[src/rtl/bit_shift_pkg.sv]
// Shared widths, direction encoding and payload types for the widening shifter.
// Latency: n/a (package only).
// Backpressure: n/a (package only).
package bit_shift_pkg;

  localparam int IN_W    = 8;
  localparam int OUT_W   = 16;
  localparam int SHIFT_W = 3;
  localparam int CNT_W   = 16;

  // Same encoding as the companion narrowing shifter.
  localparam logic SHIFT_RIGHT = 1'b0;
  localparam logic SHIFT_LEFT  = 1'b1;

  typedef struct packed {
    logic [SHIFT_W-1:0] amount;
    logic               direction;
  } shift_cfg_t;

  // Stage 1 holds the raw sample plus the config it was accepted under,
  // so later config writes never touch beats already in flight.
  typedef struct packed {
    logic [IN_W-1:0] data;
    logic            last;
    shift_cfg_t      cfg;
  } s1_payload_t;

  typedef struct packed {
    logic [OUT_W-1:0] result;
    logic             last;
  } s2_payload_t;

  // Sign-extend then shift. OUT_W >= IN_W + 2**SHIFT_W - 1 keeps the left
  // shift free of overflow; the right shift is arithmetic with no rounding.
  function automatic logic [OUT_W-1:0] expand_shift(input logic [IN_W-1:0] din,
                                                    input shift_cfg_t      cfg);
    logic signed [OUT_W-1:0] sext;
    logic        [OUT_W-1:0] res;
    sext = {{(OUT_W-IN_W){din[IN_W-1]}}, din};
    if (cfg.direction == SHIFT_LEFT) begin
      res = sext << cfg.amount;
    end else begin
      res = sext >>> cfg.amount;
    end
    return res;
  endfunction

endpackage

[src/rtl/bit_expand_if.sv]
// Config, input-stream and output-stream bundle of the widening shifter.
// Latency: n/a (wiring only).
// Backpressure: in_ready/out_ready valid-ready pairs; master = stream producer/consumer side.
interface bit_expand_if;
  import bit_shift_pkg::*;

  logic               cfg_valid;
  logic [SHIFT_W-1:0] cfg_shift_amount;
  logic               cfg_shift_direction;

  logic               in_valid;
  logic               in_ready;
  logic [IN_W-1:0]    in_data;
  logic               in_last;

  logic               out_valid;
  logic               out_ready;
  logic [OUT_W-1:0]   out_data;
  logic               out_last;

  logic [CNT_W-1:0]   beat_count;

  modport master (
    output cfg_valid, cfg_shift_amount, cfg_shift_direction,
    output in_valid, in_data, in_last, out_ready,
    input  in_ready, out_valid, out_data, out_last, beat_count
  );

  modport slave (
    input  cfg_valid, cfg_shift_amount, cfg_shift_direction,
    input  in_valid, in_data, in_last, out_ready,
    output in_ready, out_valid, out_data, out_last, beat_count
  );

endinterface

[src/rtl/expand_stage.sv]
// Generic one-entry valid/ready register slice for an arbitrary payload type T.
// Latency: 1 cycle. Ports: i_vld/o_rdy/i_dat upstream, o_vld/i_rdy/o_dat downstream.
// Backpressure: o_rdy = !full || i_rdy, so a full slice still accepts on the cycle it drains.
module expand_stage #(
  parameter type T = logic
) (
  input  logic i_clk,
  input  logic i_rst_n,
  input  logic i_vld,
  output logic o_rdy,
  input  T     i_dat,
  output logic o_vld,
  input  logic i_rdy,
  output T     o_dat
);

  logic r_vld;
  T     r_dat;

  assign o_rdy = !r_vld || i_rdy;
  assign o_vld = r_vld;
  assign o_dat = r_dat;

  // Payload only moves when a real beat arrives, so a held output stays
  // stable and an emptied slice keeps its last value harmlessly.
  always_ff @(posedge i_clk or negedge i_rst_n) begin
    if (!i_rst_n) begin
      r_vld <= 1'b0;
      r_dat <= '0;
    end else if (o_rdy) begin
      r_vld <= i_vld;
      if (i_vld) begin
        r_dat <= i_dat;
      end
    end
  end

endmodule

[src/rtl/bit_expand.sv]
// Streaming int8 -> int16 widening shifter (sign-extend, then left or arithmetic-right shift).
// Latency: 2 register stages (S1 capture, S2 result); 1 beat/cycle sustained, 2 beats of storage.
// Backpressure: in_ready = !S1_valid || S2_can_load, from registered state and out_ready only.
module bit_expand
  import bit_shift_pkg::*;
(
  input logic         clock,
  input logic         reset_n,
  bit_expand_if.slave bus
);

  shift_cfg_t       r_cfg;
  logic [CNT_W-1:0] r_beat_count;

  s1_payload_t w_s1_in;
  s1_payload_t w_s1_dat;
  s2_payload_t w_s2_in;
  s2_payload_t w_s2_dat;
  logic        w_s1_vld;
  logic        w_s2_rdy;
  logic        w_out_xfer;

  // A beat accepted alongside a config write snapshots the old r_cfg,
  // because the write only lands at that same edge.
  always_ff @(posedge clock or negedge reset_n) begin
    if (!reset_n) begin
      r_cfg.amount    <= '0;
      r_cfg.direction <= SHIFT_LEFT;
    end else if (bus.cfg_valid) begin
      r_cfg.amount    <= bus.cfg_shift_amount;
      r_cfg.direction <= bus.cfg_shift_direction;
    end
  end

  assign w_s1_in.data = bus.in_data;
  assign w_s1_in.last = bus.in_last;
  assign w_s1_in.cfg  = r_cfg;

  expand_stage #(.T(s1_payload_t)) u_s1 (
    .i_clk   (clock),
    .i_rst_n (reset_n),
    .i_vld   (bus.in_valid),
    .o_rdy   (bus.in_ready),
    .i_dat   (w_s1_in),
    .o_vld   (w_s1_vld),
    .i_rdy   (w_s2_rdy),
    .o_dat   (w_s1_dat)
  );

  assign w_s2_in.result = expand_shift(w_s1_dat.data, w_s1_dat.cfg);
  assign w_s2_in.last   = w_s1_dat.last;

  expand_stage #(.T(s2_payload_t)) u_s2 (
    .i_clk   (clock),
    .i_rst_n (reset_n),
    .i_vld   (w_s1_vld),
    .o_rdy   (w_s2_rdy),
    .i_dat   (w_s2_in),
    .o_vld   (bus.out_valid),
    .i_rdy   (bus.out_ready),
    .o_dat   (w_s2_dat)
  );

  assign bus.out_data = w_s2_dat.result;
  assign bus.out_last = w_s2_dat.last;

  assign w_out_xfer = bus.out_valid && bus.out_ready;

  // Counts output handshakes within a tile; the last beat's handshake
  // clears it so the next tile starts from zero.
  always_ff @(posedge clock or negedge reset_n) begin
    if (!reset_n) begin
      r_beat_count <= '0;
    end else if (w_out_xfer) begin
      if (bus.out_last) begin
        r_beat_count <= '0;
      end else begin
        r_beat_count <= r_beat_count + CNT_W'(1);
      end
    end
  end

  assign bus.beat_count = r_beat_count;

  // A stalled output beat must not change under the consumer.
  property p_out_hold;
    @(posedge clock) disable iff (!reset_n)
      (bus.out_valid && !bus.out_ready) |=>
        (bus.out_valid && $stable(bus.out_data) && $stable(bus.out_last));
  endproperty
  a_out_hold: assert property (p_out_hold);

endmodule

[src/flat_wrapper.sv]
// flat-port wrapper written by rule: the top's interface ports become plain ports
module bit_expand_flat import bit_shift_pkg::*;
  (clock, reset_n, bus_cfg_valid, bus_cfg_shift_amount, bus_cfg_shift_direction, bus_in_valid, bus_in_data, bus_in_last, bus_out_ready, bus_in_ready, bus_out_valid, bus_out_data, bus_out_last, bus_beat_count);
  bit_expand_if bus_i ();
  input logic clock;
  input logic reset_n;
  input wire logic [$bits(bus_i.cfg_valid)-1:0] bus_cfg_valid;
  input wire logic [$bits(bus_i.cfg_shift_amount)-1:0] bus_cfg_shift_amount;
  input wire logic [$bits(bus_i.cfg_shift_direction)-1:0] bus_cfg_shift_direction;
  input wire logic [$bits(bus_i.in_valid)-1:0] bus_in_valid;
  input wire logic [$bits(bus_i.in_data)-1:0] bus_in_data;
  input wire logic [$bits(bus_i.in_last)-1:0] bus_in_last;
  input wire logic [$bits(bus_i.out_ready)-1:0] bus_out_ready;
  output wire logic [$bits(bus_i.in_ready)-1:0] bus_in_ready;
  output wire logic [$bits(bus_i.out_valid)-1:0] bus_out_valid;
  output wire logic [$bits(bus_i.out_data)-1:0] bus_out_data;
  output wire logic [$bits(bus_i.out_last)-1:0] bus_out_last;
  output wire logic [$bits(bus_i.beat_count)-1:0] bus_beat_count;
  assign bus_i.cfg_valid = bus_cfg_valid;
  assign bus_i.cfg_shift_amount = bus_cfg_shift_amount;
  assign bus_i.cfg_shift_direction = bus_cfg_shift_direction;
  assign bus_i.in_valid = bus_in_valid;
  assign bus_i.in_data = bus_in_data;
  assign bus_i.in_last = bus_in_last;
  assign bus_i.out_ready = bus_out_ready;
  assign bus_in_ready = bus_i.in_ready;
  assign bus_out_valid = bus_i.out_valid;
  assign bus_out_data = bus_i.out_data;
  assign bus_out_last = bus_i.out_last;
  assign bus_beat_count = bus_i.beat_count;
  bit_expand u_core (.clock(clock), .reset_n(reset_n), .bus(bus_i));
endmodule
[config.mk]
export PLATFORM = asap7
export DESIGN_NAME = bit_expand_flat
export DESIGN_NICKNAME = d
export VERILOG_FILES = /design/src/rtl/bit_shift_pkg.sv /design/src/rtl/bit_expand_if.sv /design/src/rtl/expand_stage.sv /design/src/rtl/bit_expand.sv /design/src/flat_wrapper.sv
export SDC_FILE = /design/constraint.sdc
export NUM_CORES = 1
export LEC_CHECK = 0
export ABC_AREA = 0
export BUFFER_PORTS_ARGS = -buffer_cell BUFx2_ASAP7_75t_R
export CAP_MARGIN = 30
export CORE_MARGIN = 2
export CORE_UTILIZATION = 37
export CORNER = TC
export DETAILED_ROUTE_END_ITERATION = 6
export PLACE_DENSITY = 0.67
export RECOVER_POWER = 25
export SLEW_MARGIN = 30
export SYNTH_ARGS = -nofsm -noshare
export SYNTH_HDL_FRONTEND = slang
export SYNTH_SLANG_ARGS = --single-unit
[constraint.sdc]
# times in ps, capacitances in fF
create_clock -name clock -period 280 [get_ports clock]
set_input_delay 42 -clock clock [delete_from_list [all_inputs] [get_ports clock]]
set_output_delay 42 -clock clock [all_outputs]
set_load 0.5 [all_outputs]
==> results of run 1 <==
## registers in the layout (all words and copies together) (netlist names)
signal and flops:
u_core.u_s1.o_dat 13, u_core.u_s1.o_vld 1, u_core.u_s2.o_dat 16, u_core.bus.beat_count 16
u_core.r_cfg 4, u_core.u_s2.o_vld 1
## worst max-delay path, stage by stage (launching register included)
cell	delay (ps)
DFFASRHQNx1_ASAP7_75t_R	65
OR3x1_ASAP7_75t_R	35
OR5x1_ASAP7_75t_R	61
BUFx3_ASAP7_75t_R	26
OR4x1_ASAP7_75t_R	38
XNOR2x2_ASAP7_75t_R	30
AND2x2_ASAP7_75t_R	19
## worst min-delay path by stage
stage | slack (ps) | to | depth (start not counted)
finish | 8 | u_core.bus.beat_count[10] | 2
global route | 9 | u_core.bus.beat_count[10] | 2
CTS | 0.3 | u_core.u_s1.o_dat[8] | 2
detailed placement | 57 | u_core.u_s2.o_dat[13] | 1
global placement | 57 | u_core.u_s2.o_dat[13] | 1
floorplan | 15 | u_core.r_cfg[0] | 0
## area by class of cell
cell class                      count  area [um2]  share of cell area (%)
Clock inverter                      1      0.0875                   0.157
Tie cell                           51        2.23                    4.01
Tap cell                           80        2.33                    4.19
Timing Repair Buffer               95        7.38                    13.3
Inverter                           50        2.19                    3.93
Clock buffer                        7       0.787                    1.42
Sequential cell                    51        19.3                    34.7
Multi-Input combinational cell    212        21.3                    38.3
## power by group through the flow
stage,combinational [mW],clock [mW],sequential (mW)
2_1_floorplan,0.193,0,0.237
3_3_place_gp,0.255,0,0.238
3_5_place_dp,0.256,0,0.239
4_1_cts,0.260,0.122,0.233
5_1_grt,0.276,0.128,0.235
6_report,0.259,0.120,0.233
## routing by layer
layer  track usage (%)  wire [um]
M5                1.24         26
M4                1.47         83
M7                   0          0
M6                   0          0
M3                9.21        419
M2                11.6        364
## timing repair
action,CTS,global route
endpoints found under the hold margin,18,2
pin swaps,2,2
endpoints found under the setup margin,4,6
setup buffers,0,1
hold buffers,13,2
## cells by family after synthesis
kind of cell	Yosys count
other cells	1
xor+xnor	5
simple gates	112
compound gates	95
flops	51
buf+inv	75
## per-stage QoR
stage / total power, mW / cell area [um2]
after global placement: 0.493 / 53.7
after floorplan: 0.430 / 46.9
after CTS: 0.615 / 55.5
after global routing: 0.639 / 55.6
after detailed placement: 0.495 / 53.7
final: 0.612 / 55.6
## layout by cell type, fill, tap and decap left out
master,instances
BUFx2_ASAP7_75t_R,69
DFFASRHQNx1_ASAP7_75t_R,51
TIEHIx1_ASAP7_75t_R,51
INVx1_ASAP7_75t_R,50
AO21x1_ASAP7_75t_R,31
NAND2x1_ASAP7_75t_R,30
NOR2x1_ASAP7_75t_R,26
BUFx3_ASAP7_75t_R,26
OA21x2_ASAP7_75t_R,20
AND3x1_ASAP7_75t_R,16
OA211x2_ASAP7_75t_R,16
OR3x1_ASAP7_75t_R,15
AND2x2_ASAP7_75t_R,9
OAI21x1_ASAP7_75t_R,7
OR4x1_ASAP7_75t_R,5
BUFx4_ASAP7_75t_R,5
OR2x2_ASAP7_75t_R,4
AOI22x1_ASAP7_75t_R,4
OR5x1_ASAP7_75t_R,4
XNOR2x2_ASAP7_75t_R,4
AOI21x1_ASAP7_75t_R,3
AO221x1_ASAP7_75t_R,3
OA22x2_ASAP7_75t_R,3
AO22x1_ASAP7_75t_R,2
AOI211x1_ASAP7_75t_R,2
OA222x2_ASAP7_75t_R,2
AO32x1_ASAP7_75t_R,2
AND3x2_ASAP7_75t_R,1
XNOR2x1_ASAP7_75t_R,1
AND5x1_ASAP7_75t_R,1
AND4x1_ASAP7_75t_R,1
INVx4_ASAP7_75t_R,1
BUFx10_ASAP7_75t_R,1
BUFx6f_ASAP7_75t_R,1
==> results.txt, run 1 <==
The flow ran to the end, but the final reports show violations. The final reports fail on setup timing. Sequential cells were found to cover 43.2% of the synthesized design area. In the synthesized netlist the dominant register cell turns out to be DFFASRHQNx1_ASAP7_75t_R. Summing every instance area after synthesis gives 44.7 um2. The tools report the number of warning messages in the yosys log as 1. Derived from the worst setup path, the maximum achievable clock frequency is 3430 MHz. After synthesis the netlist holds a flip-flop and latch count of 51. In this run, CTS created clock tree buffers numbering 5.

The setup skew after layout is 4.39 ps. The horizontal die dimension was 15.0 um. Most frequently used cell type in the post-synthesis netlist: DFFASRHQNx1_ASAP7_75t_R. Once the clock tree was built, the resizer swapped 0 gates to a different size. The ratio of cells with drive above 1 in the final layout was 34.7%; the vertical die dimension was 15.0 um. Via count of the first global-routing pass: 3107.

Data arrives at the worst endpoint at 333 ps. Setup violations remaining at the end of the flow were counted as 3. Source-to-sink clock delay at the later pin of the worst-skew pair: 58 ps. The first global-routing pass estimated 1500 um of wire.

The layout has 642 filler cells. Of the total power, combinational logic draws 42.3%. Transition time of the tightest slew-check pin: 117 ps.

The number of placed I/O pins came out at 53. The commonest cells after synthesis are DFFASRHQNx1_ASAP7_75t_R (51), INVx1_ASAP7_75t_R (50), AO21x1_ASAP7_75t_R (31), NAND2x1_ASAP7_75t_R (30), NOR2x1_ASAP7_75t_R (26). The run gives 0.549 as the weighted congestion at the end of routability-driven global placement. The setup slack of the critical path after layout was -11.1 ps; the maximum clock insertion buffer count was 2. In this run, the number of DRC markers left after iteration 0 of detailed routing was 69. For the worst relative slew slack, the log shows 63.5%. By area the synthesized netlist is led by DFFASRHQNx1_ASAP7_75t_R (43%), AO21x1_ASAP7_75t_R (6.1%), NAND2x1_ASAP7_75t_R (5.9%). The number of placed cells counting well taps came out at 523. The largest area contributor in the netlist was DFFASRHQNx1_ASAP7_75t_R. The launching instance or port of the critical path was u_core.bus.beat_count[2].

Across all hold checks on the routed design, the worst slack comes to 8.38 ps. The reg2reg setup slack came out at -11 ps. The clock slew seen by the registers of the worst setup and hold paths is 28 ps.

The worst setup path is launched from a flip-flop. The area growth from synthesis to layout is 24.5%. The tools report the internal power consumption as 390 uW.

Setup repair after global routing could not meet its margin everywhere. STA puts the critical path data required time at 322 ps. The tools report the source of the worst register-to-register timing path as u_core.bus.beat_count[2]. Largest family of logic cells by synthesized area: compound AO/OA/AOI/OAI gates. The net switching fraction of the power was 36.3%; the H-tree depth was 2. The run gives -21.1 ps as the summed negative setup slack over all endpoints. The die area was 225 um2. Last element of the critical path: u_core.bus.beat_count[15].

For the count of antenna-violating nets left after detailed routing, the log shows 0. Routed wirelength normalized by instance count: 1.63 um. CTS saw 51 sinks. The initial utilization of the core area, before any placement, comes to 37.9%. The routed layout has 3421 vias. The initialized floorplan defines 40 standard-cell rows.

Summed over all nets, the half-perimeter wirelength after detailed placement is 716 um. For the count of nets after finishing, the log shows 484. The number of different library cells used by synthesis comes to 30.

The tools report the share of total power in sequential cells as 38.1%. Number of buffers inserted by port buffering: 52. Summing the areas of all compound-gate instances in the mapped netlist gives 23.4% of the synthesized area.

Number of hold violations in the final report: 0. The end of the worst register-to-register path is u_core.bus.beat_count[15]. The share of the synthesized netlist area taken by xor and xnor gates was 1.83%. After detailed routing, the number of vias per cell comes to 6.25. The final routed wirelength across all metal layers was 893 um. Global routing used 4.83% of the available tracks across all layers. The final cell count without fillers is 547, and the depth of the worst register-to-register path is 6.

Before CTS, the worst setup slack after placement is -8.49 ps. Final critical path time including I/O delays and setup: 291 ps. The cell sitting at the root of the clock tree is a BUFx4_ASAP7_75t_R.

The first TritonRoute pass finished after 2 iterations. For this run, asynchronously set or reset flops after synthesis account for 100%. Entering global routing, the biggest net connects 26 pins. The maximum ir drop on the vdd rail was 0.00354 V.

The kind of critical path was flip-flop to flip-flop. The clock share of power is 19.6%. The region available for standard cell placement spans 118 um2. After Yosys synthesis, and, or, nand and nor cells account for 22.5% of the synthesized area. The largest fanout on the critical path was 5.

For the switching power total, the log shows 222 uW. The path class of the tightest hold or removal check is input pin to asynchronous set/reset pin. Of the post-synthesis cell area, the dominant cell type holds 43.2%. TritonCTS built the clock tree.

The fraction of the mapped netlist area in adder cells was 0%. In this run the static leakage power is 38.7 nW. The max-slew violation total from the final report was 0; the synthesized area divided by synthesized cell count was 0.132 um2.

Number of remaining DRC errors: 0. Power spread over the standard cell area amounts to 11000 nW/um2. The post-route clock period utilization came out at 104%.

The total overflow left after global routing is 0. Synthesis produced 339 cells. The number of antenna diodes in the final layout is 0. Max-cap violations in this run came to 0. At the end of the flow the core is filled with cells to 47.2%. STA classifies the critical path endpoint as a flip-flop.
No activity file was read; power rests on OpenSTA's default activity.
==> inputs of run 2 (changes only) <==
--- a/config.mk
+++ b/config.mk
@@ -14,6 +14,7 @@
 export DETAILED_ROUTE_END_ITERATION = 6
 export PLACE_DENSITY = 0.67
 export RECOVER_POWER = 25
+export SETUP_SLACK_MARGIN = 5.0
 export SLEW_MARGIN = 30
 export SYNTH_ARGS = -nofsm -noshare
 export SYNTH_HDL_FRONTEND = slang
==> run 2 against run 1 <==
Effect of this change:
- sequential power is essentially flat
- clock power rose by 14%
- via count fell by 0.50%
- power up 3.5%
- critical path depth unchanged
- the flow still finishes with violations (setup timing)
- combinational power up 2%
- non-clock buffer count is 2 higher
- first-iteration DRC count increased by 4.3%
- largest cell class unchanged
- die area is the same
- sequential share of layout area decreased by 0.24 points
- sequential cell count stayed put
- core utilization up 0.32 points
==> results.txt, run 2 (same netlist as run 1, synthesis figures left out) <==
The flow ran to the end, but the final reports show violations. The final reports fail on setup timing. Summed over all layers, the global routing overflow is 0.

The count of nets left with antenna violations once routing finished came out at 0. For this design the static power due to leakage is 39.3 nW. Kind of critical path: flip-flop to flip-flop.

For the max-slew violation total from the final report, the log shows 0. The layout has 627 filler cells. STA classifies the critical path startpoint as a flip-flop.

The post-route clock period utilization is 103%, and the wire length of the first global-routing pass is 1560 um. After detailed routing, the average wire length per cell comes to 1.71 um. The summed negative setup slack over all endpoints was -18.0 ps; the final routed wirelength across all metal layers was 937 um. The number of antenna diodes in the final layout is 0. The source-to-sink clock delay at the later pin of the worst-skew pair is 59 ps. The clock sink count is 51. Across the routed clock network, the largest skew measured is 4.20 ps. The clock slew seen by the registers of the worst setup and hold paths was 31 ps; the highest clock rate was 3450 MHz. The transition time of the tightest slew-check pin is 109 ps.

The routed layout has 3404 vias. On the critical path the largest part of the delay comes from simple AND/OR/NAND/NOR gates. Global routing consumed, over all layers together, 5.09% of the routing resources. The number of buffers and inverters on the critical path is 1, and the worst stage delay on the critical path is 66 ps.

Via count of the first global-routing pass: 3198. The number of max-capacitance violations reported is 0. The ratio of routed vias to standard cells was 6.20; the setup slack of the critical path after layout was -9.66 ps. Leaving out fill and tap cells, the most frequent cell in the layout is BUFx2_ASAP7_75t_R. The ratio of cells with drive above 1 in the final layout came out at 35.0%. Entering global routing, the biggest net connects 36 pins. STA puts the critical path data required time at 324 ps. Setup violations remaining at the end of the flow were counted as 2.

Traced cell by cell, the critical path runs through OR3x1, OR5x1, BUFx3, OR4x1, XNOR2x2, AND2x2. The die covers 225 um2. The vertical die dimension is 15.0 um, and the area growth from synthesis to layout is 25.3%. The category of the worst setup path capture point was a flip-flop. Detailed placement ended at an HPWL of 744 um. After layout, the minimum clock period comes to 290 ps. Headroom to the max-slew limit came out at 66.0%.

TritonCTS built the clock tree. The number of hold violations in the final report is 0. In the layout the commonest cells are BUFx2_ASAP7_75t_R (69), DFFASRHQNx1_ASAP7_75t_R (51), TIEHIx1_ASAP7_75t_R (51), INVx1_ASAP7_75t_R (50), AO21x1_ASAP7_75t_R (31). For flop-to-flop paths, the worst setup slack is -10 ps.

The length of the first detailed-routing pass in iterations was 4. The worst-case setup slack after placement is -9.97 ps. Setup repair after global routing could not meet its margin everywhere.

After floorplanning, the core was divided into 40 placement rows. The congestion estimate from routability-driven global placement came to 0.559. The final layout contains 486 nets. For the area of the placeable core, the log shows 118 um2. Along the worst path, the maximum fanout reaches 5. Data arrives at the worst endpoint at 334 ps. Counting cells, the worst reg-to-reg path comes to 6. Clock tree synthesis inserted a total of 5 buffers. 53 I/O pins were placed.

The tools report the launching instance or port of the critical path as u_core.bus.beat_count[0]. The H-tree depth was 2; the post-cts resize count was 0. The worst min-delay path class is input pin to asynchronous set/reset pin. The number of buffers inserted by port buffering came out at 52.

The slowest stage of the critical path is the DFFASRHQNx1_ASAP7_75t_R cell. In this run the horizontal extent of the chip is 15.0 um. IR analysis of the VDD net gives a maximum drop of 0.00368 V. The number of design-rule violations left by the first detailed-router iteration came out at 72. The startpoint identified for the worst register-to-register timing path is u_core.bus.beat_count[0]. The power density relative to cell area works out to 11300 nW/um2. In this run the clock root is driven by a BUFx4_ASAP7_75t_R. After detailed routing, the number of remaining DRC violations is 0.

The tools report the starting density of the core as 37.9%. Maximum clock insertion buffer count: 2. The worst register-to-register path ends at u_core.bus.beat_count[15].
==> run 2: changes by cell type in the layout (fill, tap and decap cells not counted) <==
cell	before	now
BUFx10_ASAP7_75t_R	1	2
BUFx6f_ASAP7_75t_R	1	2
INVx4_ASAP7_75t_R	1	0
INVx6_ASAP7_75t_R	0	1
==> run 2: final cells by class <==
class / count / area, um2 / share of cell area (%)
Clock buffer: 7 / 0.919 / 1.64
Clock inverter: 1 / 0.117 / 0.208
Inverter: 50 / 2.19 / 3.90
Multi-Input combinational cell: 212 / 21.3 / 38.0
Sequential cell: 51 / 19.3 / 34.5
Tap cell: 80 / 2.33 / 4.16
Tie cell: 51 / 2.23 / 3.98
Timing Repair Buffer: 97 / 7.60 / 13.6
==> run 2: stage by stage <==
stage	cells	total power, mW	cell area [um2]	hold WS (ps)	utilization, %
after floorplan	389	0.431	46.9	15.3	-
after global placement	524	0.494	53.7	57.1	45.6
after detailed placement	524	0.497	53.7	58.1	45.6
after CTS	549	0.638	56.0	5.09	47.6
after global routing	549	0.661	56.0	3.70	47.5
final	549	0.633	56.0	1.51	47.5
==> run 2: worst register-to-register path, stage delays in order (launching register included) <==
cell and delay [ps]:
DFFASRHQNx1_ASAP7_75t_R 66, OR3x1_ASAP7_75t_R 35, OR5x1_ASAP7_75t_R 61, BUFx3_ASAP7_75t_R 27, OR4x1_ASAP7_75t_R 38, XNOR2x2_ASAP7_75t_R 30
AND2x2_ASAP7_75t_R 19
==> run 2: worst max path at each step <==
stage | slack [ps] | cells past startpoint | endpoint
6_report | -10 | 6 | u_core.bus.beat_count[15]
5_1_grt | -17 | 6 | u_core.bus.beat_count[15]
4_1_cts | -9 | 6 | u_core.bus.beat_count[15]
3_5_place_dp | -10 | 5 | u_core.bus.beat_count[13]
3_3_place_gp | -5 | 5 | u_core.bus.beat_count[13]
2_1_floorplan | -21 | 5 | u_core.bus.beat_count[13]
==> run 2: per-layer routing <==
metal | part of all wire [%] | wire length [um] | GRT usage, % | vias up
M7 | 0 | 0 | 0 | -
M6 | 0 | 0 | 0 | 0
M5 | 4.1 | 38 | 1.52 | 0
M4 | 6.8 | 64 | 1.51 | 34
M3 | 49 | 458 | 10.1 | 154
M2 | 40 | 376 | 11.6 | 1874
M1 | - | - | - | 1342
==> run 2: power breakdown <==
part	total [mW]	internal (mW)	switching [mW]
registers	0.233	0.209	0.0240
clock network	0.137	0.0650	0.0719
logic	0.263	0.131	0.132
total	0.633	0.405	0.228
==> run 2: repair_timing <==
action | 4_1_cts | 5_1_grt
pin swaps | 5 | 4
setup buffers | 2 | 0
endpoints found under the hold margin | 31 | 0
hold buffers | 15 | 0
endpoints found under the setup margin | 6 | 8
==> inputs of run 3 (changes only) <==
--- a/config.mk
+++ b/config.mk
@@ -14,6 +14,7 @@
 export DETAILED_ROUTE_END_ITERATION = 6
 export PLACE_DENSITY = 0.67
 export RECOVER_POWER = 25
+export REMOVE_ABC_BUFFERS = 1
 export SETUP_SLACK_MARGIN = 5.0
 export SLEW_MARGIN = 30
 export SYNTH_ARGS = -nofsm -noshare
==> constraint.sdc (replaced) <==
# times in ps, capacitances in fF
create_clock -name clock -period 280 [get_ports clock]
set_input_delay 14 -clock clock [delete_from_list [all_inputs] [get_ports clock]]
set_output_delay 14 -clock clock [all_outputs]
set_load 0.5 [all_outputs]
==> run 3 against run 2 <==
Effect of this change:
- the flow still finishes with violations (setup timing)
- core utilization rose by 1.2 points
- clock power shrank 16%
- global-route usage about the same
- first-iteration DRC count is 9.7% higher
- largest power group unchanged
- highest routed layer unchanged
==> results.txt, run 3 (same netlist as run 1, synthesis figures left out) <==
STA classifies the critical path endpoint as a flip-flop. Sequential cells burn 38.0% of the power. Global routing used 5.12% of the available tracks across all layers. The logs give 3 for the length of the first detailed-routing pass in iterations and 0 for the number of hold violations in the final report. The flow ran to the end, but the final reports show violations. The number of buffers and inverters on the critical path is 0. The most repeated library cell on the critical path was OR5x1_ASAP7_75t_R.

The run gives 337 ps as the arrival time at the worst endpoint. Global routing used 10.4% of the available M3 tracks. The final reports fail on setup timing.

The worst relative slew slack was 69.3%. The net switching fraction of the power was 38.0%; the clock slew seen by the registers of the worst setup and hold paths was 33 ps. Internal power comes to 379 uW.

The layer with the highest usage after global routing was M2. The transition time of the tightest slew-check pin is 98.3 ps. Buffers placed on the I/O ports in this run total 52. The tools report the critical path startpoint category as a flip-flop. TritonCTS built the clock tree. The library cell contributing the largest single delay on the critical path is DFFASRHQNx1_ASAP7_75t_R. The via count of the first global-routing pass is 3207, and the worst stage delay on the critical path is 67 ps. The ratio of routed vias to standard cells was 6.09; the area of the placeable core was 118 um2. For the number of core rows, the log shows 40.

Setup repair after global routing could not meet its margin everywhere. The largest fanout on the critical path is 6. The clock buffer count from CTS came out at 5. The wire length of the first global-routing pass is 1570 um, and the count of antenna-violating nets left after detailed routing is 0. Dividing the detail-routed wire length by the instance count gives 1.69 um. The number of placed I/O pins is 53. The die covers 225 um2. Leaving out fill and tap cells, the most frequent cells in the layout are BUFx2_ASAP7_75t_R (94), DFFASRHQNx1_ASAP7_75t_R (51), TIEHIx1_ASAP7_75t_R (51), INVx1_ASAP7_75t_R (50), AO21x1_ASAP7_75t_R (31). Maximum ir drop on the vdd rail: 0.00463 V.

The tools report the cell area after placement as 53.4 um2. Fill cells in the final layout number 639. From bottom edge to top edge, the die measures 15.0 um. The logs give 1.45% for the global-route track usage on M4 and -12.9 ps for the setup slack of the critical path after layout. The area growth from synthesis to layout is 28.4%, and the setup skew after layout is 5.45 ps.

The power density relative to cell area works out to 10700 nW/um2. For the clock sink count, the log shows 51. For this block, the initial DRC count from the detailed router was 79.

The horizontal die dimension works out to 15.0 um. Setup violations remaining at the end of the flow were counted as 4. In the final design database the tool counted 505 nets. The leading cell type in the layout, fill and taps excluded was BUFx2_ASAP7_75t_R. The worst hold path belongs to the class input pin to flip-flop. The final critical path time including I/O delays and setup works out to 293 ps.

After detailed routing, the number of remaining DRC violations is 0. Derived from the worst setup path, the maximum achievable clock frequency is 3410 MHz. The run gives 0 as the total grt overflow. The count of antenna diodes in the layout was 0; the final routed wirelength across all metal layers was 958 um. The analysis attributes to net switching a power of 233 uW. Entering global routing, the biggest net connects 36 pins. The ratio of cells with drive above 1 in the final layout is 37.5%. The logs give 37.9% for the starting density of the core and 43.2% for the combinational share of power.

Overall power consumption after layout is estimated at 612 uW. The signal on the critical path passes through OR3x1, OR5x1, OR5x1, OAI21x1, AND3x2. The logs give 0 for the max-slew violation total from the final report and 735 um for the total half-perimeter wirelength after legalization and detailed placement. In this design, the largest share of critical-path delay is due to simple AND/OR/NAND/NOR gates. The required time at the worst-slack endpoint was 324 ps; the clock share of power was 18.8%. The tools report the buffer type at the clock tree root as BUFx4_ASAP7_75t_R.

The logs give 3459 for the number of vias after detailed routing and 12.0% for the M2 usage. Summed over all cells, the static leakage comes to 40.0 nW. The clock tree synthesis step divided the H-tree into 2 levels.

The post-route clock period utilization came out at 105%. For the worst-skew pair, the clock arrives at the later sink with an insertion delay of 61 ps. For the post-route cell area, the log shows 57.4 um2. By startpoint and endpoint, the worst setup path is classified as flip-flop to flip-flop. At the end of routability-driven placement, the weighted congestion stood at 0.527. No sink is reached through more buffers than the 2 on the longest clock path.

Final hold analysis gives a worst-case slack of 0.968 ps. For the number of max-capacitance violations reported, the log shows 0.
run 3: cell types whose count changed in the layout (fill, tap and decap cells not counted), sizes merged:
cell / previous run / this run
BUF: 104 / 121
INV: 51 / 52
CKINVDC: 0 / 1
run 3: cell type report:
class | count | area [um2] | share of cell area [%]
multi-input combinational | 212 | 21.3 | 37.1
timing repair buffer | 116 | 9.01 | 15.7
inverter | 50 | 2.19 | 3.81
tie | 51 | 2.23 | 3.89
clock buffer | 5 | 0.510 | 0.889
clock inverter | 3 | 0.481 | 0.838
sequential | 51 | 19.3 | 33.7
tap | 80 | 2.33 | 4.07
run 3: layer usage:
| layer | part of all wire (%) | vias up | wire length (um) |
|---|---|---|---|
| M4 | 7.5 | 26 | 72 |
| M1 | - | 1380 | - |
| M6 | 0 | 0 | 0 |
| M7 | 0 | - | 0 |
| M5 | 2.1 | 0 | 20 |
| M3 | 49 | 183 | 474 |
| M2 | 41 | 1870 | 390 |
run 3: final timing paths:
path | start | to | slack, ps | depth (start not counted)
setup / recovery | u_core.bus.beat_count[0] | u_core.bus.beat_count[13] | -13 | 5
hold / removal | bus_in_data[3] | u_core.u_s1.o_dat[8] | 1 | 4
setup reg to reg | u_core.bus.beat_count[0] | u_core.bus.beat_count[13] | -13 | 5
hold reg to reg | u_core.u_s2.o_dat[13] | u_core.u_s2.o_dat[13] | 56 | 1
max in group asynchronous | reset_n | u_core.u_s1.o_dat[11] | 218 | 5
min in group asynchronous | reset_n | u_core.r_cfg[0] | 6 | 5
run 3: metrics by stage:
step | setup WS, ps | setup TNS (ps) | std cells | utilization [%]
3_5_place_dp | -17.6 | -40.7 | 519 | 45.3
5_1_grt | -21.8 | -72.4 | 568 | 48.7
4_1_cts | -15.1 | -47.8 | 567 | 48.7
2_1_floorplan | -66.8 | -640 | 364 | -
3_3_place_gp | -14.7 | -27.2 | 519 | 45.3
6_report | -12.9 | -28.9 | 568 | 48.7
run 3: power by group through the flow:
| stage | logic (mW) | registers (mW) | clock network, mW |
|---|---|---|---|
| global route | 0.282 | 0.235 | 0.123 |
| global placement | 0.255 | 0.238 | 0 |
| CTS | 0.267 | 0.233 | 0.117 |
| finish | 0.264 | 0.233 | 0.115 |
| detailed placement | 0.256 | 0.239 | 0 |
| floorplan | 0.161 | 0.256 | 0 |
run 3: worst min-delay path, cell delays in order:
cell and delay [ps]:
BUFx2_ASAP7_75t_R 15, BUFx2_ASAP7_75t_R 17, BUFx2_ASAP7_75t_R 17, AO21x1_ASAP7_75t_R 19
run 3: repair_timing:
action / CTS / global route
pin swaps: 3 / 4
hold buffers: 40 / 0
resized for setup: 0 / 0
setup endpoints to repair: 6 / 7
hold endpoints to repair: 38 / 0
setup buffers: 0 / 1
